[config.mk]
export PLATFORM = ihp-sg13g2
export DESIGN_NAME = serial_subtractor
export DESIGN_NICKNAME = d
export VERILOG_FILES = /design/src/rtl/arith_pkg.sv /design/src/rtl/full_subtractor.sv /design/src/rtl/serial_subtractor.sv
export SDC_FILE = /design/constraint.sdc
export NUM_CORES = 1
export LEC_CHECK = 0
export ABC_AREA = 1
export BUFFER_PORTS_ARGS = -buffer_cell sg13g2_buf_2
export CAP_MARGIN = 20
export CELL_PAD_IN_SITES_DETAIL_PLACEMENT = 1
export CELL_PAD_IN_SITES_GLOBAL_PLACEMENT = 1
export CORE_MARGIN = 17
export CORE_UTILIZATION = 23
export DETAILED_ROUTE_END_ITERATION = 7
export PLACE_DENSITY_LB_ADDON = 0.15
export SETUP_SLACK_MARGIN = 0.1
export SYNTH_ARGS = -nofsm -noshare
export SYNTH_HDL_FRONTEND = slang
export SYNTH_HIERARCHICAL = 1
export SYNTH_SLANG_ARGS = --single-unit
[constraint.sdc]
create_clock -name clk -period 1.27 [get_ports clk]
set_input_delay 0.254 -clock clk [delete_from_list [all_inputs] [get_ports clk]]
set_output_delay 0.254 -clock clk [all_outputs]
set_load 0.02 [all_outputs]
[src/rtl/arith_pkg.sv]
// ---------------------------------------------------------------------------
// arith_pkg
// Shared definitions for the arithmetic library blocks.
//   state_t        : 2-bit FSM encoding used by the bit-serial subtractor
//   WIDTH_DEFAULT  : default operand/result width
// ---------------------------------------------------------------------------
package arith_pkg;

    localparam int WIDTH_DEFAULT = 16;

    typedef enum logic [1:0] {
        ST_IDLE  = 2'd0,
        ST_SHIFT = 2'd1,
        ST_DONE  = 2'd2
    } state_t;

endpackage : arith_pkg

[src/rtl/full_subtractor.sv]
// ---------------------------------------------------------------------------
// full_subtractor
// One-bit combinational subtractor cell computing a - b - bin.
// It can be used alone in a serial datapath or chained for a ripple subtractor.
// Ports:
//   a    in  1  minuend bit
//   b    in  1  subtrahend bit
//   bin  in  1  borrow in
//   d    out 1  difference bit
//   bout out 1  borrow out
// ---------------------------------------------------------------------------
module full_subtractor (
    input  logic a,
    input  logic b,
    input  logic bin,
    output logic d,
    output logic bout
);

    assign d    = a ^ b ^ bin;
    // A borrow is generated when a=0 and b=1.
    // An incoming borrow is passed on when a and b are equal.
    assign bout = (~a & b) | (~(a ^ b) & bin);

endmodule : full_subtractor

[src/rtl/serial_subtractor.sv]
// ---------------------------------------------------------------------------
// serial_subtractor
// Bit-serial unsigned subtractor: diff = a - b mod 2^WIDTH, LSB first,
// one bit per clock, using a single registered borrow flip-flop.
//
// Handshake: when the block is IDLE, start=1 on a rising edge accepts the
// operation and captures a and b on that edge. start is ignored in any other
// state and is not queued. After exactly WIDTH more edges, done rises for a
// single cycle. At that point diff, borrow and zero are valid. They hold their
// values until the next accepted start.
//
// Ports:
//   clk        in   1      rising-edge clock
//   reset_n    in   1      asynchronous active-low reset
//   start      in   1      request, sampled only in IDLE
//   a, b       in   WIDTH  operands, captured on the accepting edge
//   busy       out  1      high while shifting
//   done       out  1      one-cycle result-valid pulse
//   diff       out  WIDTH  a - b (mod 2^WIDTH)
//   borrow     out  1      final borrow-out (a < b unsigned)
//   zero       out  1      diff == 0
//   fsm_state  out  2      current FSM state (debug observation)
// ---------------------------------------------------------------------------
module serial_subtractor
    import arith_pkg::*;
#(
    parameter int WIDTH = WIDTH_DEFAULT
) (
    input  logic             clk,
    input  logic             reset_n,
    input  logic             start,
    input  logic [WIDTH-1:0] a,
    input  logic [WIDTH-1:0] b,
    output logic             busy,
    output logic             done,
    output logic [WIDTH-1:0] diff,
    output logic             borrow,
    output logic             zero,
    output logic [1:0]       fsm_state
);

    // The counter only reaches WIDTH-1, so clog2(WIDTH) bits are enough.
    localparam int CW = (WIDTH > 1) ? $clog2(WIDTH) : 1;

    state_t           state;
    state_t           state_next;
    logic [WIDTH-1:0] a_sr;
    logic [WIDTH-1:0] b_sr;
    logic [WIDTH-1:0] diff_q;
    logic [CW-1:0]    cnt;
    logic             bin_q;
    logic             zacc;
    logic             borrow_q;
    logic             zero_q;
    logic             bit_d;
    logic             bit_bout;
    logic             last_bit;

    full_subtractor u_full_subtractor (
        .a    (a_sr[0]),
        .b    (b_sr[0]),
        .bin  (bin_q),
        .d    (bit_d),
        .bout (bit_bout)
    );

    assign last_bit = (cnt == CW'(WIDTH - 1));

    // ---------------- FSM state register ----------------
    always_ff @(posedge clk or negedge reset_n) begin
        if (!reset_n) begin
            state <= ST_IDLE;
        end else begin
            state <= state_next;
        end
    end

    // ---------------- FSM next-state ----------------
    always_comb begin
        state_next = state;
        case (state)
            ST_IDLE:  if (start)    state_next = ST_SHIFT;
            ST_SHIFT: if (last_bit) state_next = ST_DONE;
            ST_DONE:                state_next = ST_IDLE;
            default:                state_next = ST_IDLE;
        endcase
    end

    // ---------------- Datapath ----------------
    always_ff @(posedge clk or negedge reset_n) begin
        if (!reset_n) begin
            a_sr     <= '0;
            b_sr     <= '0;
            diff_q   <= '0;
            cnt      <= '0;
            bin_q    <= 1'b0;
            zacc     <= 1'b0;
            borrow_q <= 1'b0;
            zero_q   <= 1'b1;
        end else begin
            case (state)
                ST_IDLE: begin
                    if (start) begin
                        a_sr  <= a;
                        b_sr  <= b;
                        cnt   <= '0;
                        bin_q <= 1'b0;
                        zacc  <= 1'b0;
                    end
                end
                ST_SHIFT: begin
                    a_sr   <= a_sr >> 1;
                    b_sr   <= b_sr >> 1;
                    diff_q <= {bit_d, diff_q[WIDTH-1:1]};
                    bin_q  <= bit_bout;
                    cnt    <= cnt + CW'(1);
                    zacc   <= zacc | bit_d;
                    // The flags are published on the edge that processes the
                    // final bit. That bit's contribution is folded in here because
                    // the accumulator has not captured it yet.
                    if (last_bit) begin
                        borrow_q <= bit_bout;
                        zero_q   <= ~(zacc | bit_d);
                    end
                end
                default: ;
            endcase
        end
    end

    // ---------------- Outputs (decoded from registers only) ----------------
    assign busy      = (state == ST_SHIFT);
    assign done      = (state == ST_DONE);
    assign diff      = diff_q;
    assign borrow    = borrow_q;
    assign zero      = zero_q;
    assign fsm_state = state;

endmodule : serial_subtractor

* After elaboration in Yosys (flattened, before gate mapping)
Cells that the tools add are included.
** Cells by class
- Add/sub/neg operators :: 1
- Eq/ne operators :: 5
- Muxes and demuxes :: 12
- Bitwise gates (word level) :: 9
- Reduce and logical (&&, ||, !) cells :: 5
** Operators by type and width (number)
- $pmux 16 s2 :: 2
- $mux 16 :: 2
- $pmux 4 s2 :: 1
- $reduce_and 2->1 :: 3
- $add 4x1->4 const B :: 1
- $eq 4x4->1 const B :: 1
- $mux 2 :: 2
- $mux 4 :: 1
- $pmux 1 s2 :: 2
- $pmux 2 s2 :: 1
- $not 1->1 :: 3
- $and 1x1->1 :: 2
- $eq 2x1->1 const B :: 1
- $eq 2x2->1 const B :: 1
- $logic_not 2->1 :: 1
- $ne 2x1->1 const B :: 1
- $ne 2x2->1 const B :: 1
- $or 1x1->1 :: 2
- $reduce_bool 2->1 :: 1
- $xor 1x1->1 :: 2
- $mux 1 :: 1
** Storage, ports and cells
- Register bits :: 58
- Input bits :: 35
- Output and inout bits :: 22
- Word-level logic and storage cells :: 41

* Depth between registers and ports, before layout
Gate-level depths: netlist (run 1).
- Depth after elaboration :: 5
- Mapped depth :: 8
- Depth with buffers taken out :: 8

* By module
The synthesis (run 1) kept the hierarchy.
** Modules (own cells, without submodules)
- serial_subtractor :: instances 1, cells an instance 317, area an instance 5145.6 µm², seq. area each 2841.4 µm²
- full_subtractor :: instances 1, cells an instance 11, area an instance 88.9 µm², seq. area each 0.0 µm²

* Worst setup path before layout (run 1)
No wires, ideal clock.
- Path type :: register to output
- From :: reg state[0] (netlist: fsm_state[0])
- To :: out busy
- Arrival :: 0.654 ns
- Data required time :: 1.016 ns
- Path slack :: 0.362 ns
- Cell stages (with the launch flop) :: 4
- Path buffers :: 1
- Cell sequence :: dfrbpq_1 inv_1 nor2_2 buf_8
** Between the ends
- Longest elaborated chain between the ends :: 1
** RTL lines
- start: declaration :: line serial_subtractor.sv:45 : state_t state;
- start signal: assignment :: line serial_subtractor.sv:74 : state <= state_next;
- $eq 2x1->1 :: line serial_subtractor.sv:132 : assign busy = (state == ST_SHIFT);
- end: declaration :: line serial_subtractor.sv:34 : output logic busy,
Every way passes these cells.

* Worst setup path in the final report (run 1)
Same ends and word-level chain as after synthesis.

==> load_flow_metrics.sql, run 1 <==
INSERT INTO impl_metrics (metric_group, metric, value, unit) VALUES
('timing', 'post-route-worst-setup-slack', '0.2331', 'ns'),
('timing', 'setup_viol', '0', ''),
('route', 'wl_per_cell', '25.01', 'um'),
('timing', 'report.final.slew_viol_count', '0', ''),
('place', 'globalplace.congestion', '0.4748', ''),
('synthesis', 'syn_avg_cell_area', '15.96', 'um^2'),
('critical_path', 'max_fanout_on_critical_path', '7', ''),
('layout', 'final_nets', '462', ''),
('cts', 'clock-sinks', '58', ''),
('timing', 'final.period_utilization', '81.65', '%'),
('critical_path', 'critical_path_slowest_stage_cell', 'dfrbpq_2', ''),
('critical_path', 'worstPathCellList', 'inv_2 > nor2_2 > buf_2', ''),
('layout', 'final_cell_area', '6619', 'um^2'),
('layout', 'layout-drive-gt1-share', '22.74', '%'),
('route', 'routed-via-count', '2313', ''),
('timing', 'setup-tns-final', '0', 'ns'),
('timing', 'finalWorstPathRequiredPeriod', '1.037', 'ns'),
('timing', 'max_slew_margin', '90.21', '%'),
('floorplanning', 'core_box_area', '22150', 'um^2'),
('cts', 'ctsHtreeMaxLevel', '4', ''),
('route', 'detailed_routing_iteration_count_for_the_pre_antenna_repair_pass', '4', ''),
('layout', 'fill_cells', '1614', ''),
('synthesis', 'synth-main-ff-cell', 'dfrbpq_1', ''),
('floorplanning', 'num_tap_cells', '0', ''),
('synthesis', 'net_count_after_synthesis', '363', ''),
('grt', 'track_usage', '4.506', '%'),
('floorplanning', 'die-height', '184.9', 'um'),
('timing', 'worst_slew_pin_slew', '0.2454', 'ns'),
('cts', 'cts_buf_count', '17', ''),
('grt', 'pin_count_of_the_biggest_net_entering_global_routing', '17', ''),
('place', 'dpl_worst_slack', '0.1546', 'ns'),
('synthesis', 'yosysMostFrequentCell', 'nand2_1', ''),
('synthesis', 'post_synthesis_cell_area', '5235', 'um^2'),
('timing', 'grt_setup_unrepaired', 'false', ''),
('power', 'cellPowerDensity', '1340', 'nW/um^2'),
('flow_run', 'max-cap-violations', '0', ''),
('synthesis', 'yosys_register_bits', '58', ''),
('floorplanning', 'start_util', '23.63', '%'),
('critical_path', 'slowest_delay', '0.23', 'ns'),
('critical_path', 'cp_data_required_time', '1.02', 'ns'),
('floorplanning', 'die_width', '184.9', 'um'),
('critical_path', 'worstPathArrival', '0.78', 'ns'),
('floorplanning', 'dieArea', '34170', 'um^2'),
('floorplanning', 'design.portCount', '57', ''),
('route', 'post_drt_via_cell_ratio', '5.367', ''),
('synthesis', 'synth-warning-count', '4', ''),
('place', 'dpl-instance-area', '5810', 'um^2'),
('critical_path', 'critPathLaunchType', 'flop', ''),
('route', 'detail_route.wirelength', '10780', 'um'),
('synthesis', 'sequential_fraction_of_the_synthesis_area', '54.28', '%'),
('grt', 'grt_antenna_before_repair', '0', ''),
('status', 'outcome', 'finished, violations left', ''),
('cts', 'clkSlewWorstSetupHoldPaths', '0.03', 'ns'),
('synthesis', 'synth_commonest_cells', 'nand2_1, dfrbpq_1, nor2_1', ''),
('place', 'dp.final_hpwl', '8253', 'um'),
('synthesis', 'synthDistinctLibCells', '19', ''),
('route', 'final_ant_viol_nets', '0', ''),
('power', 'power.leakage', '978.5', 'nW'),
('timing', 'number_of_max_fanout_violations_in_the_final_report', '1', ''),
('critical_path', 'crit_path_end_kind', 'output pin', ''),
('grt', 'wire_length_of_the_first_global_routing_pass', '16920', 'um'),
('timing', 'fmax', '964.4', 'MHz'),
('synthesis', 'synth_largest_type_area_fraction', '54.28', '%'),
('synthesis', 'post_synth_main_area_contributors', 'dfrbpq_1, nand2_1, nand3b_1, nand2b_1, nor2_1', ''),
('floorplanning', 'core.rowCount', '39', ''),
('cts', 'postCtsHoldBufs', '0', ''),
('route', 'drt-initial-drc-count', '53', ''),
('synthesis', 'synth_largest_area_cell', 'dfrbpq_1', ''),
('route', 'drt_drc_violations_left', '0', ''),
('status', 'violations', 'max-fanout violations', ''),
('cts', 'cts_root_buffer', 'buf_8', ''),
('cts', 'cts_tree', 'done', ''),
('place', 'buffer_ports.inserted', '56', ''),
('layout', 'insertedDiodeCount', '0', ''),
('min_path', 'worstHoldPathType', 'input port to flop', ''),
('cts', 'clock_tree.buffer_depth', '2', ''),
('power', 'worst_ir_drop_on_vdd', '0.01507', 'V'),
('critical_path', 'path_class', 'flop to output pin', ''),
('cts', 'clk-insertion-delay-late', '0.29', 'ns'),
('grt', 'first_global_vias', '2653', ''),
('grt', 'grt_remaining_overflow', '0', ''),
('layout', 'synthToLayoutAreaGrowth', '26.45', '%'),
('timing', 'fin_skew', '0.005110', 'ns'),
('synthesis', 'postSynthCellCount', '328', ''),
('timing', 'finalHoldViolCount', '0', '');
-- placed cells by master (no fill, tap or decap) --
cell type,instances
o21ai_1,24
buf_16,16
nor2_1,33
inv_2,3
nand3_1,8
a21oi_2,1
inv_1,25
buf_8,3
inv_4,1
buf_4,4
nand2_1,97
a21oi_1,2
nand2_2,3
dfrbpq_2,1
buf_2,65
buf_1,28
mux2_1,1
nand4_1,2
dfrbpq_1,57
nor2_2,1
nand2b_1,28
nand3b_1,28
-- stage by stage --
step | hold WS [ns] | utilization [%] | total power, mW | std cells
floorplan | 0.2658 | - | 5.673 | 328
global placement | 0.2833 | 26.23 | 6.305 | 405
detailed placement | 0.2846 | 26.23 | 6.334 | 405
CTS | 0.1423 | 29.84 | 9.008 | 430
global route | 0.1445 | 29.88 | 9.448 | 431
finish | 0.1453 | 29.88 | 8.869 | 431
-- cell families (layout without fill, tap and decap cells) --
| family | count (synthesis) | after routing | share of synthesized area (%) |
|---|---|---|---|
| flops | 58 | 58 | 54.28 |
| compound gates | 27 | 27 | 4.783 |
| simple gates | 200 | 200 | 32.31 |
| mux | 1 | 1 | 0.3466 |
| buf+inv | 42 | 145 | 8.284 |
-- power breakdown --
part	switching, mW	internal (mW)	total (mW)
logic	1.24	1.00	2.24
clock network	0.716	1.89	2.61
registers	0.319	3.70	4.02
total	2.27	6.59	8.87
-- sequential cells by signal, summed over array words and instances, names as in the netlist --
| register | count |
|---|---|
| a_sr | 16 |
| cnt | 4 |
| borrow | 1 |
| zacc | 1 |
| b_sr | 16 |
| zero | 1 |
| bin_q | 1 |
| diff | 16 |
| fsm_state | 2 |
-- worst max-delay path, delay by kind of cell, from the launching register on --
family / cells / cell delay [ns]
and+or+nand+nor: 1 / 0.08
DFF: 1 / 0.23
buffers and inverters: 2 / 0.18
-- timing repair --
| item | in CTS | in global routing |
|---|---|---|
| pin swaps | 1 | 0 |
| resized for setup | 1 | 1 |
| endpoints found under the setup margin | 1 | 2 |
| setup buffers | 2 | 1 |
-- worst paths after layout --
path / startpoint / endpoint / slack [ns] / cells past startpoint
hold / removal: b[15] / b_sr[15]$_DFFE_PN0P_ / 0.15 / 3
hold reg to reg: a_sr[4]$_DFFE_PN0P_ / a_sr[4]$_DFFE_PN0P_ / 0.29 / 2
min in group asynchronous: reset_n / a_sr[11]$_DFFE_PN0P_ / 0.21 / 1
setup reg to reg: fsm_state[1]$_DFFE_PN0P_ / a_sr[2]$_DFFE_PN0P_ / 0.28 / 7
max in group asynchronous: reset_n / b_sr[10]$_DFFE_PN0P_ / 0.67 / 3
setup / recovery: fsm_state[0]$_DFFE_PN0P_ / busy / 0.23 / 3
-- cell type report --
cell class,count,area (um^2),area share (%)
Clock buffer,17,749.3,11.32
Clock inverter,6,32.66,0.4934
Inverter,23,136.1,2.056
Multi-Input combinational cell,228,1960,29.61
Sequential cell,58,2843,42.95
Timing Repair Buffer,99,898.1,13.57
-- routing by layer --
layer	up-vias	wire length (um)	global-route usage, %
Metal3	4	5534	8.312
Metal4	0	17	0
Metal2	1024	5226	9.827
Metal1	1285	-	-
Metal5	-	0	0
(Power assumes the default switching activity.)
==> run 2: changes to the inputs <==
--- a/config.mk
+++ b/config.mk
@@ -5,7 +5,7 @@
 export SDC_FILE = /design/constraint.sdc
 export NUM_CORES = 1
 export LEC_CHECK = 0
-export ABC_AREA = 1
+export ABC_AREA = 0
 export BUFFER_PORTS_ARGS = -buffer_cell sg13g2_buf_2
 export CAP_MARGIN = 20
 export CELL_PAD_IN_SITES_DETAIL_PLACEMENT = 1
==> constraint.sdc (replaced) <==
create_clock -name clk -period 0.99 [get_ports clk]
set_input_delay 0.198 -clock clk [delete_from_list [all_inputs] [get_ports clk]]
set_output_delay 0.198 -clock clk [all_outputs]
set_load 0.02 [all_outputs]
==> run 2 against run 1 <==
  * Largest cell class unchanged
  * Synthesized area decreased by 7.6%
  * Critical path type unchanged
  * Die area shrank 6.2%
  * Core utilization increased by 3.5 points
  * Sequential share of layout area is 0.72 points lower
  * The run still ends with max-fanout violations unresolved
  * Register-to-register slack worse by 0.22 ns
  * Clock power increased by 33%
==> load_flow_metrics.sql, run 2 <==
INSERT INTO impl_metrics (metric_group, metric, value, unit) VALUES
('power', 'power.leakage', '885.2', 'nW'),
('timing', 'number_of_max_fanout_violations_in_the_final_report', '1', ''),
('timing', 'worst_slew_pin_slew', '0.1681', 'ns'),
('critical_path', 'r2r-start', 'fsm_state[1]$_DFFE_PN0P_', ''),
('route', 'wl_per_cell', '29.78', 'um'),
('route', 'drt-initial-drc-count', '41', ''),
('place', 'dp.final_hpwl', '6845', 'um'),
('place', 'dpl_worst_slack', '-0.02369', 'ns'),
('synthesis', 'synth-main-ff-cell', 'dfrbpq_1', ''),
('floorplanning', 'num_tap_cells', '0', ''),
('critical_path', 'critPathLaunchType', 'flop', ''),
('floorplanning', 'die-height', '179.0', 'um'),
('grt', 'wire_length_of_the_first_global_routing_pass', '14300', 'um'),
('synthesis', 'synth-warning-count', '4', ''),
('critical_path', 'reg2reg_depth', '6', ''),
('timing', 'grt_setup_unrepaired', 'true', ''),
('layout', 'layout_common_cells', 'mux2_1, buf_2, dfrbpq_1', ''),
('critical_path', 'cp_data_required_time', '0.79', 'ns'),
('min_path', 'min-delay-start', 'b[15]', ''),
('synthesis', 'synthDistinctLibCells', '22', ''),
('synthesis', 'postSynthCellCount', '194', ''),
('synthesis', 'yosys_register_bits', '58', ''),
('timing', 'setup_viol', '0', ''),
('layout', 'synthToLayoutAreaGrowth', '39.32', '%'),
('floorplanning', 'design.portCount', '57', ''),
('synthesis', 'net_count_after_synthesis', '229', ''),
('critical_path', 'worst_flop_to_flop_path_endpoint', 'b_sr[3]$_DFFE_PN0P_', ''),
('flow_run', 'max-cap-violations', '0', ''),
('power', 'cellPowerDensity', '1906', 'nW/um^2'),
('timing', 'fmax', '1040', 'MHz'),
('route', 'routed-via-count', '1742', ''),
('layout', 'insertedDiodeCount', '0', ''),
('synthesis', 'syn_avg_cell_area', '24.92', 'um^2'),
('floorplanning', 'dieArea', '32040', 'um^2'),
('layout', 'final_nets', '335', ''),
('synthesis', 'synth_largest_area_cell', 'dfrbpq_1', ''),
('critical_path', 'crit_path_end_kind', 'output pin', ''),
('cts', 'clkSlewWorstSetupHoldPaths', '0.03', 'ns'),
('timing', 'fin_skew', '0.002212', 'ns'),
('cts', 'clk-insertion-delay-late', '0.29', 'ns'),
('layout', 'layout.cells.most_common', 'mux2_1', ''),
('synthesis', 'synth_commonest_cells', 'mux2_1, dfrbpq_1, o21ai_1', ''),
('route', 'drt_drc_violations_left', '0', ''),
('synthesis', 'sequential_fraction_of_the_synthesis_area', '58.76', '%'),
('place', 'buffer_ports.inserted', '56', ''),
('timing', 'post-route-worst-setup-slack', '0.02853', 'ns'),
('status', 'outcome', 'finished, violations left', ''),
('place', 'globalplace.congestion', '0.5009', ''),
('cts', 'postCtsHoldBufs', '0', ''),
('route', 'post_drt_via_cell_ratio', '5.583', ''),
('cts', 'ctsHtreeMaxLevel', '4', ''),
('layout', 'layout-drive-gt1-share', '35.58', '%'),
('critical_path', 'r2r_slack', '0.06', 'ns'),
('cts', 'cts_root_buffer', 'buf_8', ''),
('cts', 'clock_tree.buffer_depth', '2', ''),
('timing', 'finalHoldViolCount', '0', ''),
('floorplanning', 'die_width', '179.0', 'um'),
('grt', 'grt_antenna_before_repair', '0', ''),
('synthesis', 'yosysMostFrequentCell', 'mux2_1', ''),
('grt', 'grt_remaining_overflow', '0', ''),
('timing', 'setup-tns-final', '0', 'ns'),
('floorplanning', 'core.rowCount', '37', ''),
('critical_path', 'path_class', 'flop to output pin', ''),
('critical_path', 'worstPathArrival', '0.76', 'ns'),
('timing', 'final.period_utilization', '97.12', '%'),
('grt', 'first_global_vias', '2043', ''),
('synthesis', 'post_synthesis_cell_area', '4835', 'um^2'),
('cts', 'clock-sinks', '58', ''),
('min_path', 'whs_path_depth', '3', ''),
('status', 'violations', 'max-fanout violations', ''),
('floorplanning', 'start_util', '23.93', '%'),
('cts', 'cts_buf_count', '17', ''),
('synthesis', 'post_synth_main_area_contributors', 'dfrbpq_1, mux2_1, o21ai_1, buf_2, buf_8', ''),
('timing', 'finalWorstPathRequiredPeriod', '0.9615', 'ns'),
('min_path', 'worstHoldPathType', 'input port to flop', ''),
('cts', 'cts_tree', 'done', ''),
('critical_path', 'max_fanout_on_critical_path', '3', ''),
('timing', 'max_slew_margin', '93.30', '%'),
('floorplanning', 'core_box_area', '20210', 'um^2'),
('power', 'worst_ir_drop_on_vdd', '0.01663', 'V'),
('route', 'detailed_routing_iteration_count_for_the_pre_antenna_repair_pass', '3', ''),
('synthesis', 'synth_largest_type_area_fraction', '58.76', '%'),
('min_path', 'worstHoldEndpoint', 'b_sr[15]$_DFFE_PN0P_', ''),
('route', 'detail_route.wirelength', '9292', 'um'),
('grt', 'pin_count_of_the_biggest_net_entering_global_routing', '17', ''),
('timing', 'report.final.slew_viol_count', '0', ''),
('route', 'final_ant_viol_nets', '0', ''),
('grt', 'track_usage', '4.165', '%');
-- run 2: final cells by class --
type | instances | area, um^2
clock inverter | 6 | 32.66
multi-input combinational | 119 | 1820
clock buffer | 25 | 807.4
timing repair buffer | 98 | 1185
inverter | 6 | 47.17
fill | 1343 | 13470
sequential | 58 | 2845
-- run 2: timing repair --
action	CTS	global route
pin swaps	0	2
setup endpoints to repair	46	55
setup buffers	9	3
gates resized for setup	19	12
-- run 2: critical path: stages (launching register included) --
cell	delay, ns
dfrbpq_2	0.18
nand2b_2	0.11
buf_8	0.09
inv_8	0.03
buf_16	0.06
-- run 2: report_power, final --
part           switching, mW  internal (mW)
combinational           1.48           2.72
sequential             0.429           4.74
clock                  0.947           2.52
-- run 2: logic make-up after synthesis --
group / Yosys count / synth area share (%)
and+or+nand+nor: 18 / 3.265
AOI/OAI and AO/OA: 19 / 3.713
buffers and inverters: 17 / 3.715
DFF: 58 / 58.76
xor gates and xnor gates: 3 / 0.9006
muxes: 79 / 29.64
-- run 2: how the worst max path moves through the flow --
stage,to,slack [ns],start,depth (start not counted)
after floorplan,a_sr[0]$_DFFE_PN0P_,0.04,fsm_state[1]$_DFFE_PN0P_,5
after global placement,a_sr[4]$_DFFE_PN0P_,0.01,start,5
after detailed placement,a_sr[7]$_DFFE_PN0P_,-0.02,start,5
after CTS,busy,0.01,fsm_state[1]$_DFFE_PN0P_,4
after global routing,done,-0.02,fsm_state[1]$_DFFE_PN0P_,4
final,busy,0.03,fsm_state[1]$_DFFE_PN0P_,4
-- run 2: routing by layer --
layer | track usage, % | vias to the layer above | routed length [um]
Metal1 | - | 968 | -
Metal2 | 10.13 | 772 | 5070
Metal3 | 6.870 | 2 | 4216
Metal4 | 0 | 0 | 5
Metal5 | 0 | - | 0
-- run 2: per-stage QoR --
step / total power, mW / util [%] / instance area (um^2) / std cells / hold slack, ns
2_1_floorplan: 8.005 / - / 4932 / 194 / 0.2612
3_3_place_gp: 8.876 / 27.64 / 5585 / 269 / 0.2790
3_5_place_dp: 8.887 / 27.64 / 5585 / 269 / 0.2863
4_1_cts: 12.86 / 32.89 / 6646 / 309 / 0.1269
5_1_grt: 13.51 / 33.34 / 6737 / 312 / 0.1175
6_report: 12.84 / 33.34 / 6737 / 312 / 0.1397
==> run 3: changes to the inputs <==
--- a/config.mk
+++ b/config.mk
@@ -13,7 +13,7 @@
 export CORE_MARGIN = 17
 export CORE_UTILIZATION = 23
 export DETAILED_ROUTE_END_ITERATION = 7
-export PLACE_DENSITY_LB_ADDON = 0.15
+export PLACE_DENSITY = 0.51
 export SETUP_SLACK_MARGIN = 0.1
 export SYNTH_ARGS = -nofsm -noshare
 export SYNTH_HDL_FRONTEND = slang
==> run 3 against run 2 <==
  * The run still ends with max-fanout violations unresolved
  * Via count rose by 0.52%
  * Die area did not move
  * Cell area rose by 0.59%
  * Global-route usage barely moved
  * Total power rose by 1.0%
  * Sequential cell count did not move
  * Core utilization rose by 0.20 points
  * Largest cell class unchanged
  * Largest power group unchanged
==> load_flow_metrics.sql, run 3 (same netlist as run 2, synthesis figures left out) <==
INSERT INTO impl_metrics (metric_group, metric, value, unit) VALUES
('critical_path', 'crit_path_end_kind', 'output pin', ''),
('critical_path', 'path_class', 'flop to output pin', ''),
('timing', 'fmax', '1014', 'MHz'),
('grt', 'grt_antenna_before_repair', '0', ''),
('timing', 'finalWorstPathRequiredPeriod', '0.9863', 'ns'),
('grt', 'first_global_vias', '2096', ''),
('layout', 'final_cell_area', '6777', 'um^2'),
('cts', 'postCtsHoldBufs', '0', ''),
('cts', 'ctsHtreeMaxLevel', '4', ''),
('place', 'dpl-instance-area', '5614', 'um^2'),
('cts', 'cts_root_buffer', 'buf_8', ''),
('timing', 'final.hold.worst_slack', '0.1197', 'ns'),
('route', 'routed-via-count', '1751', ''),
('route', 'detailed_routing_iteration_count_for_the_pre_antenna_repair_pass', '3', ''),
('floorplanning', 'start_util', '23.93', '%'),
('layout', 'insertedDiodeCount', '0', ''),
('power', 'share_seq_of_total_power', '40.0', '%'),
('grt', 'track_usage', '4.172', '%'),
('cts', 'clkSlewWorstSetupHoldPaths', '0.03', 'ns'),
('critical_path', 'r2r_slack', '0.01', 'ns'),
('status', 'outcome', 'finished, violations left', ''),
('layout', 'layout-drive-gt1-share', '36.57', '%'),
('floorplanning', 'dieArea', '32040', 'um^2'),
('min_path', 'worstHoldPathType', 'input port to asynchronous set/reset pin', ''),
('floorplanning', 'die_width', '179.0', 'um'),
('cts', 'clock-sinks', '58', ''),
('power', 'p_int', '10.09', 'mW'),
('critical_path', 'critical_path_slowest_stage_cell', 'dfrbpq_2', ''),
('timing', 'final.period_utilization', '99.62', '%'),
('critical_path', 'max_fanout_on_critical_path', '4', ''),
('timing', 'setup_viol', '0', ''),
('cts', 'cts_tree', 'done', ''),
('timing', 'report.final.slew_viol_count', '0', ''),
('layout', 'layout.cells.most_common', 'mux2_1', ''),
('timing', 'worst_slew_pin_slew', '0.2213', 'ns'),
('critical_path', 'worstPathCellList', 'nand2b_2 > buf_8 > inv_8 > buf_16', ''),
('floorplanning', 'core.rowCount', '37', ''),
('timing', 'grt_setup_unrepaired', 'true', ''),
('critical_path', 'worstPathArrival', '0.79', 'ns'),
('critical_path', 'cp_data_required_time', '0.79', 'ns'),
('status', 'violations', 'max-fanout violations', ''),
('critical_path', 'r2r-start', 'fsm_state[1]$_DFFE_PN0P_', ''),
('critical_path', 'cp_num_buf_inv', '3', ''),
('route', 'drt_drc_violations_left', '0', ''),
('timing', 'setup-tns-final', '0', 'ns'),
('cts', 'clock_tree.buffer_depth', '2', ''),
('layout', 'stdcell_count', '309', ''),
('route', 'drt-initial-drc-count', '79', ''),
('place', 'placed_cells', '272', ''),
('critical_path', 'worst_flop_to_flop_path_endpoint', 'borrow$_DFFE_PN0P_', ''),
('power', 'power.leakage', '879.6', 'nW'),
('timing', 'finalHoldViolCount', '0', ''),
('power', 'totalPowerFinal', '12.97', 'mW'),
('route', 'final_ant_viol_nets', '0', ''),
('layout', 'multi_input_comb_area', '1823', 'um^2'),
('timing', 'fin_skew', '0.004797', 'ns'),
('layout', 'layout_common_cells', 'mux2_1, buf_2, dfrbpq_1', ''),
('grt', 'wire_length_of_the_first_global_routing_pass', '14460', 'um'),
('power', 'switching_share', '22.23', '%'),
('layout', 'regArea', '2849', 'um^2'),
('place', 'buffer_ports.inserted', '56', ''),
('layout', 'fill_cells', '1353', ''),
('route', 'post_drt_via_cell_ratio', '5.667', ''),
('power', 'cellPowerDensity', '1914', 'nW/um^2'),
('timing', 'post-route-worst-setup-slack', '0.003722', 'ns'),
('grt', 'grt_remaining_overflow', '0', ''),
('route', 'detail_route.wirelength', '9407', 'um'),
('place', 'dp.final_hpwl', '6926', 'um'),
('floorplanning', 'num_tap_cells', '0', ''),
('floorplanning', 'core_box_area', '20210', 'um^2'),
('place', 'globalplace.congestion', '0.4892', ''),
('place', 'dpl_worst_slack', '0.005851', 'ns'),
('power', 'p_switching', '2.884', 'mW'),
('timing', 'number_of_max_fanout_violations_in_the_final_report', '1', ''),
('floorplanning', 'design.portCount', '57', ''),
('layout', 'synthToLayoutAreaGrowth', '40.15', '%'),
('layout', 'final_nets', '340', ''),
('critical_path', 'cpLargestDelayFamily', 'flip-flops', ''),
('floorplanning', 'die-height', '179.0', 'um'),
('critical_path', 'slowest_delay', '0.20', 'ns'),
('cts', 'cts_buf_count', '17', ''),
('critical_path', 'reg2reg_depth', '7', ''),
('power', 'worst_ir_drop_on_vdd', '0.03535', 'V'),
('critical_path', 'critPathLaunchType', 'flop', ''),
('layout', 'layout.core_utilization', '33.54', '%'),
('route', 'wl_per_cell', '30.44', 'um'),
('power', 'power.clock.fraction', '25.7', '%'),
('timing', 'max_slew_margin', '91.17', '%'),
('flow_run', 'max-cap-violations', '0', ''),
('grt', 'pin_count_of_the_biggest_net_entering_global_routing', '17', ''),
('cts', 'clk-insertion-delay-late', '0.29', 'ns'),
('power', 'combPwrFrac', '34.3', '%');
==> run 3: cell type report <==
type / count / area share (%)
clock buffer: 17 / 11.06
timing repair buffer: 103 / 18.85
sequential: 58 / 42.03
inverter: 6 / 0.6693
multi-input combinational: 119 / 26.91
clock inverter: 6 / 0.4819
==> run 3: routing by layer <==
layer,global-route usage (%),vias to the layer above,routed length [um]
Metal1,-,960,-
Metal2,9.906,789,4976
Metal3,7.068,2,4426
Metal4,0,0,5
Metal5,0,-,0
==> run 3: how the worst max path moves through the flow <==
stage | from | endpoint | slack (ns) | depth (start not counted)
CTS | fsm_state[1]$_DFFE_PN0P_ | busy | -0.01 | 4
detailed placement | start | a_sr[12]$_DFFE_PN0P_ | 0.006 | 5
floorplan | fsm_state[1]$_DFFE_PN0P_ | a_sr[0]$_DFFE_PN0P_ | 0.04 | 5
finish | fsm_state[1]$_DFFE_PN0P_ | busy | 0.004 | 4
global placement | fsm_state[1]$_DFFE_PN0P_ | diff[10]$_DFFE_PN0P_ | 0.03 | 4
global route | fsm_state[1]$_DFFE_PN0P_ | busy | -0.05 | 4
==> run 3: timing repair <==
item,CTS,global route
setup buffers,11,3
endpoints found under the setup margin,35,55
gates resized for setup,23,13
pin swaps,3,1
==> run 3: power groups by stage <==
| stage | clock network, mW | registers [mW] | logic (mW) |
|---|---|---|---|
| floorplan | 0 | 5.30 | 2.71 |
| global placement | 0 | 5.21 | 3.75 |
| detailed placement | 0 | 5.23 | 3.78 |
| CTS | 3.39 | 5.21 | 4.31 |
| global route | 3.50 | 5.30 | 4.82 |
| finish | 3.33 | 5.19 | 4.46 |
